[config.mk]
export PLATFORM = ihp-sg13g2
export DESIGN_NAME = instr_prefetch
export DESIGN_NICKNAME = d
export VERILOG_FILES = /design/src/rtl/instr_prefetch.sv
export SDC_FILE = /design/constraint.sdc
export NUM_CORES = 1
export LEC_CHECK = 0
export BUFFER_PORTS_ARGS = -buffer_cell sg13g2_buf_2
export CAP_MARGIN = 40
export CORE_ASPECT_RATIO = 2
export CORE_MARGIN = 18
export CORE_UTILIZATION = 55
export CTS_CLUSTER_DIAMETER = 40
export CTS_CLUSTER_SIZE = 6
export DETAILED_ROUTE_END_ITERATION = 16
export PLACE_DENSITY = 0.8
export SLEW_MARGIN = 20
export SYNTH_ARGS = -nofsm -noshare
export SYNTH_HDL_FRONTEND = slang
export SYNTH_SLANG_ARGS = --single-unit
[constraint.sdc]
create_clock -name clock -period 2 [get_ports clock]
set_input_delay 0.1 -clock clock [delete_from_list [all_inputs] [get_ports clock]]
set_output_delay 0.1 -clock clock [all_outputs]
set_load 0.01 [all_outputs]
[src/rtl/instr_prefetch.sv]
// Instruction prefetch queue.
// Fetches sequential words from a combinational ROM into a small circular
// queue and presents the oldest entry to decode. Redirect flushes the queue
// and restarts fetching from the new target on the following edge.
module instr_prefetch #(
   parameter int unsigned DEPTH    = 4,
   parameter logic [31:0] RESET_PC = 32'h0000_0000
) (
   input  logic        clock,
   input  logic        reset,
   input  logic        enable,
   output logic [7:0]  rom_address,
   input  logic [31:0] rom_data,
   input  logic        redirect,
   input  logic [31:0] redirect_pc,
   output logic        instr_valid,
   input  logic        instr_ready,
   output logic [31:0] instr,
   output logic [31:0] instr_pc,
   output logic [4:0]  level
);

   localparam int unsigned AW = (DEPTH > 1) ? $clog2(DEPTH) : 1;

   logic [31:0]   fetch_pc;
   logic [31:0]   q_instr [DEPTH];
   logic [31:0]   q_pc    [DEPTH];
   logic [AW-1:0] head;
   logic [AW-1:0] tail;
   logic [4:0]    count;
   logic          push;
   logic          pop;

   // Handshake decode: redirect suppresses both push and pop; a pop frees a
   // slot in the same cycle so a full queue can still accept a new word.
   always_comb begin
      pop  = 1'b0;
      push = 1'b0;
      pop  = (count != '0) && instr_ready && !redirect;
      push = enable && !redirect && ((count < 5'(DEPTH)) || pop);
   end

   assign rom_address = fetch_pc[9:2];
   assign instr_valid = (count != '0);
   assign instr       = q_instr[head];
   assign instr_pc    = q_pc[head];
   assign level       = count;

   // Queue storage, pointers, occupancy and fetch address.
   always_ff @(posedge clock) begin
      if (reset) begin
         fetch_pc <= RESET_PC;
         head     <= '0;
         tail     <= '0;
         count    <= '0;
         // Clearing storage makes the head entry read back as zero after reset.
         for (int unsigned i = 0; i < DEPTH; i++) begin
            q_instr[i] <= '0;
            q_pc[i]    <= '0;
         end
      end else if (redirect) begin
         fetch_pc <= redirect_pc & 32'hFFFF_FFFC;
         head     <= '0;
         tail     <= '0;
         count    <= '0;
      end else begin
         if (push) begin
            q_instr[tail] <= rom_data;
            q_pc[tail]    <= fetch_pc;
            tail          <= tail + 1'b1;
            fetch_pc      <= fetch_pc + 32'd4;
         end
         if (pop) begin
            head <= head + 1'b1;
         end
         case ({push, pop})
            2'b10:   count <= count + 5'd1;
            2'b01:   count <= count - 5'd1;
            default: count <= count;
         endcase
      end
   end

endmodule

==> results of run 1 <==
==> kinds of logic after synthesis <==
group	count (synthesis)	share of synthesized area, %
AND/OR/NAND/NOR	490	15.0
buffers and inverters	265	8.23
AO/OA/AOI/OAI	318	11.2
other	2	0.0559
flip-flops	289	54.6
XOR/XNOR	30	1.68
multiplexers	65	9.31
==> area by class of cell <==
cell class | instances | area (um^2) | share of cell area, %
clock buffer | 65 | 2950 | 8.97
sequential | 289 | 14200 | 43.1
clock inverter | 5 | 38.1 | 0.116
inverter | 117 | 639 | 1.94
multi-input combinational | 903 | 9640 | 29.3
tie | 291 | 2110 | 6.42
timing repair buffer | 357 | 3340 | 10.2
==> worst min-delay path: stages <==
cell and delay [ps]:
buf_2 60, o21ai_1 80, a21oi_1 30
==> flip-flops by register name, indices dropped and copies added (netlist names), named ones only <==
signal and flops:
q_pc 120, tail 2, fetch_pc 30, q_instr 128, level 5, head 2
==> layout by cell type, fill, tap and decap left out, types with 14 or more instances in the layout <==
cell type / netlist / layout
dfrbpq_1: 289 / 289
tiehi: 1 / 289
xnor2_1: 25 / 25
buf_2: 49 / 160
o21ai_1: 283 / 283
dlygate4sd3_1: 0 / 38
nand3_1: 38 / 38
buf_16: 0 / 65
nor3_1: 15 / 15
mux4_1: 62 / 62
inv_1: 116 / 119
nand2_1: 371 / 371
nor4_1: 14 / 14
buf_1: 68 / 151
a21oi_1: 30 / 30
==> per-layer routing <==
metal,GRT usage [%],part of all wire [%],vias up
Metal5,0,0.054,-
Metal4,0.541,6.0,3
Metal3,13.6,36,430
Metal2,31.6,58,5347
Metal1,-,-,6008
==> synthesized netlist by cell type, drive strengths merged, types with 3 or more instances <==
| cell | n |
|---|---|
| a21o | 4 |
| a21oi | 31 |
| buf | 148 |
| dfrbpq | 289 |
| inv | 117 |
| mux2 | 3 |
| mux4 | 62 |
| nand2 | 374 |
| nand3 | 38 |
| nand4 | 11 |
| nor2 | 14 |
| nor2b | 4 |
| nor3 | 16 |
| nor4 | 17 |
| o21ai | 283 |
| or2 | 3 |
| or3 | 3 |
| xnor2 | 25 |
| xor2 | 5 |
==> worst max path at each step <==
| stage | cells past startpoint | endpoint | slack (ps) | startpoint |
|---|---|---|---|---|
| 5_1_grt | 8 | q_instr[0][1] | 40 | level[2] |
| 2_1_floorplan | 8 | fetch_pc[31] | 700 | fetch_pc[4] |
| 3_3_place_gp | 8 | q_instr[0][4] | 240 | level[2] |
| 4_1_cts | 8 | q_instr[0][1] | 180 | level[2] |
| 6_report | 8 | q_instr[0][1] | 220 | level[2] |
| 3_5_place_dp | 8 | q_instr[0][7] | 210 | level[2] |
==> power by group <==
part / internal, mW / switching [mW]
Combinational: 0.253 / 0.361
Sequential: 7.97 / 0.0692
Clock: 4.72 / 1.97
Total: 12.9 / 2.40
==> metrics.txt, run 1 <==
Cells after Synth roughly 1500; Layout Cells excl Fill between 2000 and 2500; Distinct cells, synth 36; worst r2r dst q_instr[0][1]; worst-path fanout max 8; Hold Path Stages 3; Worst VDD drop about 0.012 V; Hold Crit Endpoint fetch_pc[9]; Die H about 340 um; RSZ-0062 raised after global routing no; drt pass-1 iters 7; IO Count around 150; share of layout cells above drive strength 1 12.1%; nets around 2100; Arr. time, crit path between 1500 and 2000 ps; Max-slew headroom 83.6%; period utilization 89.0%; initial drt markers approximately 840; Vias approximately 12000; endpoints failing setup 0; utilization after layout ~70%; Max Buffers Root-to-Sink 3; final worst slack 220 ps; fillers approximately 2100; routed wire length between 50 and 60 mm; Tmin final approximately 1800 ps; fmax between 500 and 600 MHz; worst r2r src level[2]; Avg Vias per Cell 5.82; Post-DRT Antenna Nets 0; CTS sink count 289; synth warn 1; antenna cells 0; Synth top area share a little over half; synth top area cells dfrbpq_1, nand2_1, o21ai_1; Min Hold Slack ~28 ps; Clock Latency Late Sink ~280 ps; core area around 47000 um^2; # Post-CTS Setup Buffers 0; initial core utilization 55.4%; Seq/Total Area, Yosys a little over half; Final Instance Area 32900 um^2; critical path class reg -> reg; total CTS buffers 59; GR Util All Layers approximately 11%; syn avg cell area between 15 and 20 um^2; critical path cell sequence nor3_2 -> o21ai_1 -> nor4_1 -> buf_8 -> buf_2 -> buf_1 -> nand2_1 -> o21ai_1; n_taps 0; DRC violations left 0; CP required roughly 2100 ps; post-place setup slack between 200 and 250 ps; first-pass GRT wire length slightly above 80 mm; cell taking the most area after synthesis dfrbpq_1; Crit-path slowest cell nor4_1; placed insts 1919; PwrDens between 400 and 500 nW/um^2; register bit total from synthesis between 200 and 300; Startpoint Class register; Top FF cell, synth dfrbpq_1; WL Metal2 a little over 30 mm; grt ovf 0; max-slew violation count 0; hold_buf cts 38; Reg clk slew, reported paths 20 ps; # rows 81; total power draw between 15 and 20 mW; Crit path top cell by count o21ai_1; Worst Reg-to-Reg Cells 8; Crit path largest cell delay between 300 and 400 ps; cell family with most CP delay simple AND/OR/NAND/NOR gates; Critical Path Sink Type register; routed wl Metal4 roughly 3.2 mm; dpl cell area about 29000 um^2; RePlAce Congestion around 0.50; status finished clean; hold path start redirect_pc[9]; Die ar. approximately 65000 um^2; setup_tns 0 ps; Layout Skew about 5.5 ps; CTS HTree Levels 3; Fin. Hold Viols 0; Buf/Inv on CP 3; CTS Root Cell buf_16; CTS tree built; largest net degree at the start of global routing 9; Cell Area, Synth 25900 um^2; max-fanout violation count 0; post-CTS resize count 0; area grow syn2layout 26.7%; routed wl Metal3 slightly below 20 mm; vias in the first global route 11800; hold crit path type in -> reg; P_leak 1100 nW; initial antenna violation count 0; maxcap violations 0; IO Port Bufs approximately 140; post-DR wirelength/cell 26.3 um; setup slack, reg-to-reg roughly 220 ps; hpwl dp roughly 39 mm; Slew @ Worst Pin 412 ps; Die W between 150 and 200 um
Power figures use the tool's default switching activity.
==> run 2, diff against run 1 <==
--- a/config.mk
+++ b/config.mk
@@ -13,7 +13,7 @@
 export CTS_CLUSTER_DIAMETER = 40
 export CTS_CLUSTER_SIZE = 6
 export DETAILED_ROUTE_END_ITERATION = 16
-export PLACE_DENSITY = 0.8
+export PLACE_DENSITY = 0.76
 export SLEW_MARGIN = 20
 export SYNTH_ARGS = -nofsm -noshare
 export SYNTH_HDL_FRONTEND = slang
==> metrics.txt, run 2 (synthesis results as in run 1) <==
Die H 343 um (unchanged); n_taps 0 (unchanged); Critical Path Sink Type register (unchanged); Reg clk slew, reported paths 20 ps (about the same); IO Count 147 (unchanged); Tmin final 1760 ps (was 1780 ps); CTS sink count 289 (unchanged); max-fanout violation count 0 (unchanged); CTS Root Cell buf_16 (unchanged); CTS tree built (unchanged); fillers 2098 (was 2057); Max Buffers Root-to-Sink 3 (unchanged); PwrDens 466 nW/um^2 (was 467 nW/um^2); Arr. time, crit path 1920 ps (about the same); Fin. Hold Viols 0 (unchanged); post-CTS resize count 0 (unchanged); top flop regs q_instr (128), q_pc (120), fetch_pc (30) (unchanged); drt pass-1 iters 5 (was 7); CP required 2160 ps (was 2140 ps); hold path start redirect_pc[26] (was redirect_pc[9]); largest net degree at the start of global routing 9 (unchanged); status finished clean (unchanged); period utilization 88.0% (was 89.0%); Avg Vias per Cell 5.68 (was 5.82); CTS HTree Levels 3 (unchanged); setup_tns 0 ps (unchanged); total CTS buffers 58 (was 59); commonest non-fill, non-tap cells in the layout nand2_1, dfrbpq_1, tiehi, o21ai_1, buf_2 (unchanged); Min Hold Slack 24.8 ps (was 28.2 ps); grt ovf 0 (unchanged); Layout Skew 6.16 ps (was 5.52 ps); post-DR wirelength/cell 25.5 um (was 26.3 um); initial antenna violation count 0 (unchanged); maxcap violations 0 (unchanged); Clock Latency Late Sink 280 ps (about the same); worst r2r src fetch_pc[2] (was level[2]); max-slew violation count 0 (unchanged); vias in the first global route 11600 (was 11800); Slew @ Worst Pin 435 ps (was 412 ps); Die W 190 um (unchanged); Final Instance Area 32900 um^2 (about the same); utilization after layout 70.3% (was 70.1%); P_leak 1100 nW (about the same); routed wire length 51.7 mm (was 53.2 mm); max FFs per register 128 (unchanged); first-pass GRT wire length 79.6 mm (was 82.1 mm); share of layout cells above drive strength 1 12.0% (was 12.1%); initial drt markers 694 (was 843); fmax 568 MHz (was 562 MHz); Worst VDD drop 0.00844 V (was 0.0123 V); commonest non-fill, non-tap cell in the layout nand2_1 (unchanged); final worst slack 239 ps (was 220 ps); worst-path fanout max 8 (unchanged); Startpoint Class register (unchanged); critical path class reg -> reg (unchanged); Worst Setup SP fetch_pc[2] (was level[2]); Vias 11500 (was 11800); Top reg by flops q_instr (unchanged); endpoints failing setup 0 (unchanged); Die ar. 65100 um^2 (unchanged); core area 46900 um^2 (unchanged); Max-slew headroom 82.7% (was 83.6%); GR Util All Layers 10.6% (was 10.9%); IO Port Bufs 142 (unchanged); DRC violations left 0 (unchanged); area grow syn2layout 26.9% (was 26.7%); Post-DRT Antenna Nets 0 (unchanged); RSZ-0062 raised after global routing no (unchanged); # Post-CTS Setup Buffers 0 (unchanged); initial core utilization 55.4% (unchanged); # rows 81 (unchanged); hold_buf cts 46 (was 38); antenna cells 0 (unchanged); hpwl dp 38.5 mm (was 39.4 mm); nets 2092 (was 2087); post-place setup slack 206 ps (about the same); RePlAce Congestion 0.513 (was 0.504); dpl cell area 29200 um^2 (was 29300 um^2); hold crit path type in -> reg (unchanged)
## run 2: changes by cell type in the layout (fill, tap and decap cells not counted)
cell / delta
inv_1: -1
buf_4: -1
dlygate4sd3_1: +8
buf_1: -2
buf_8: -2
buf_2: +4
inv_4: -2
## run 2: worst max-delay path: stages, from the launching register on
cell	delay, ps
dfrbpq_1	280
nand3_1	330
or4_1	370
buf_1	170
nor3_1	170
mux2_1	200
a21o_1	120
## run 2: routing by layer
layer / routed length (um) / vias to the layer above / track usage, %
Metal5: 0 / - / 0
Metal1: - / 6001 / -
Metal3: 19500 / 358 / 13.6
Metal2: 29700 / 5182 / 30.1
Metal4: 2510 / 0 / 0.548
## run 2: layout make-up
class	instances	area, um^2	area share, %
Tie cell	291	2110	6.41
Timing Repair Buffer	363	3410	10.3
Clock buffer	66	2970	9.02
Inverter	117	639	1.94
Multi-Input combinational cell	903	9640	29.3
Sequential cell	289	14200	43.0
Clock inverter	2	10.9	0.0331
## run 2: report_power, final
group / internal, mW / switching, mW / total (mW)
logic: 0.261 / 0.352 / 0.614
clock network: 4.75 / 1.96 / 6.71
registers: 7.97 / 0.0731 / 8.05
## run 2: worst paths after layout
check | slack (ps) | to | depth (start not counted)
setup / recovery | 240 | fetch_pc[30] | 6
hold / removal | 20 | fetch_pc[26] | 3
setup reg to reg | 240 | fetch_pc[30] | 6
hold reg to reg | 290 | q_pc[3][29] | 2
## run 2: through the flow
stage	cells	power, mW
after detailed placement	1917	8.64
after global routing	2031	15.7
final	2031	15.4
after global placement	1917	8.63
after CTS	2031	15.4
after floorplan	1748	8.45
==> run 3, diff against run 2 <==
--- a/config.mk
+++ b/config.mk
@@ -8,7 +8,6 @@
 export BUFFER_PORTS_ARGS = -buffer_cell sg13g2_buf_2
 export CAP_MARGIN = 40
 export CORE_ASPECT_RATIO = 2
-export CORE_MARGIN = 18
 export CORE_UTILIZATION = 55
 export CTS_CLUSTER_DIAMETER = 40
 export CTS_CLUSTER_SIZE = 6
==> metrics.txt, run 3 (synthesis results as in run 1) <==
GR Util All Layers 10.8% (was 10.6%); Final Instance Area 32900 um^2 (about the same); grt ovf 0 (unchanged); Top reg by flops q_instr (unchanged); Die ar. 64500 um^2 (was 65100 um^2); hold crit path type in -> reg (unchanged); first-pass GRT wire length 81.4 mm (was 79.6 mm); Slew @ Worst Pin 430 ps (was 435 ps); critical path class reg -> reg (unchanged); P_leak 1060 nW (was 1100 nW); Post-DRT Antenna Nets 0 (unchanged); drt pass-1 iters 5 (unchanged); status finished clean (unchanged); Die W 189 um (was 190 um); # rows 80 (was 81); initial drt markers 749 (was 694); CTS Root Cell buf_16 (unchanged); Critical Path Sink Type register (unchanged); Max-slew headroom 82.8% (was 82.7%); utilization after layout 71.1% (was 70.3%); dpl cell area 29200 um^2 (about the same); top flop regs q_instr (128), q_pc (120), fetch_pc (30) (unchanged); IO Port Bufs 142 (unchanged); Die H 342 um (was 343 um); fmax 579 MHz (was 568 MHz); max-slew violation count 0 (unchanged); worst r2r src level[2] (was fetch_pc[2]); CTS HTree Levels 3 (unchanged); Fin. Hold Viols 0 (unchanged); core area 46300 um^2 (was 46900 um^2); setup_tns 0 ps (unchanged); Clock Latency Late Sink 290 ps (was 280 ps); Worst Reg-to-Reg Cells 7 (was 6); commonest non-fill, non-tap cells in the layout nand2_1, dfrbpq_1, tiehi, o21ai_1, buf_2 (unchanged); nets 2092 (unchanged); # Post-CTS Setup Buffers 0 (unchanged); Avg Vias per Cell 5.67 (was 5.68); vias in the first global route 11700 (was 11600); initial antenna violation count 0 (unchanged); largest net degree at the start of global routing 9 (unchanged); CTS tree built (unchanged); PwrDens 466 nW/um^2 (about the same); setup slack, reg-to-reg 270 ps (was 240 ps); post-CTS resize count 0 (unchanged); Reg clk slew, reported paths 20 ps (about the same); endpoints failing setup 0 (unchanged); RSZ-0062 raised after global routing no (unchanged); Worst Setup SP level[2] (was fetch_pc[2]); max FFs per register 128 (unchanged); Arr. time, crit path 1870 ps (was 1920 ps); Worst VDD drop 0.00805 V (was 0.00844 V); period utilization 86.4% (was 88.0%); initial core utilization 56.0% (was 55.4%); worst-path fanout max 8 (unchanged); n_taps 0 (unchanged); fillers 2043 (was 2098); CTS sink count 289 (unchanged); total CTS buffers 58 (unchanged); post-DR wirelength/cell 25.7 um (was 25.5 um); RePlAce Congestion 0.524 (was 0.513); hpwl dp 39.0 mm (was 38.5 mm); share of layout cells above drive strength 1 12.0% (about the same); CP required 2150 ps (was 2160 ps); Tmin final 1730 ps (was 1760 ps); worst r2r dst q_instr[3][21] (was fetch_pc[30]); Startpoint Class register (unchanged); max-fanout violation count 0 (unchanged); DRC violations left 0 (unchanged); area grow syn2layout 26.8% (was 26.9%); Vias 11500 (about the same); Max Buffers Root-to-Sink 3 (unchanged); crit path capture q_instr[3][21] (was fetch_pc[30]); antenna cells 0 (unchanged); IO Count 147 (unchanged); Layout Skew 16.4 ps (was 6.16 ps); commonest non-fill, non-tap cell in the layout nand2_1 (unchanged); maxcap violations 0 (unchanged); routed wire length 52.2 mm (was 51.7 mm)
[run 3: cell types whose count changed in the layout (fill, tap and decap cells not counted)]
cell / previous run / this run
buf_4: 1 / 3
inv_1: 118 / 117
inv_4: 0 / 1
buf_2: 164 / 161
buf_1: 149 / 152
buf_8: 4 / 3
dlygate4sd3_1: 46 / 44
[run 3: repair_timing]
item                                   in CTS  in global routing
endpoints found under the hold margin     124                  2
setup endpoints to repair                   0                  0
hold buffers                               42                  2
[run 3: critical path, cell delays in order (launching register included)]
cell and delay [ps]:
dfrbpq_1 210, or3_1 230, a21oi_2 190, nand4_1 330, nand2_2 110, buf_2 170
buf_1 250, o21ai_1 100
[run 3: per-layer routing]
| metal | GRT usage (%) | routed length (um) | share of wire [%] | vias up |
|---|---|---|---|---|
| Metal1 | - | - | - | 6005 |
| Metal2 | 30.1 | 30000 | 57 | 5236 |
| Metal3 | 14.7 | 20500 | 39 | 256 |
| Metal4 | 0.290 | 1710 | 3.3 | 4 |
| Metal5 | 0 | 25 | 0.048 | - |
[run 3: area by class of cell]
cell class	instances	area, um^2	share of cell area, %
inverters	117	639	1.94
flip-flops and latches	289	14200	43.0
multi-input cells	903	9640	29.3
clock inverters	2	16.3	0.0496
repair buffers	363	3400	10.3
clock buffers	65	2950	8.96
tie cells	291	2110	6.42
[run 3: power by group]
group | internal, mW | switching (mW)
clock network | 4.71 | 1.97
registers | 7.97 | 0.0705
logic | 0.258 | 0.356
[run 3: how the worst min path moves through the flow]
stage / startpoint / endpoint / slack, ps / depth (start not counted)
after global routing: redirect_pc[10] / fetch_pc[10] / 5 / 3
after global placement: q_pc[1][25] / q_pc[1][25] / 280 / 2
after CTS: redirect_pc[11] / fetch_pc[11] / 0.06 / 3
final: redirect_pc[11] / fetch_pc[11] / 30 / 3
after detailed placement: q_pc[1][26] / q_pc[1][26] / 280 / 2
after floorplan: rom_data[0] / q_instr[0][0] / 200 / 2
[run 3: through the flow]
stage | total power, mW | setup slack [ps] | cells | hold WS [ps]
2_1_floorplan | 8.45 | 698 | 1748 | 196
3_3_place_gp | 8.64 | 315 | 1919 | 275
3_5_place_dp | 8.65 | 291 | 1919 | 282
4_1_cts | 15.4 | 273 | 2028 | 0.0558
5_1_grt | 15.7 | 94.7 | 2030 | 4.84
6_report | 15.3 | 272 | 2030 | 27.7
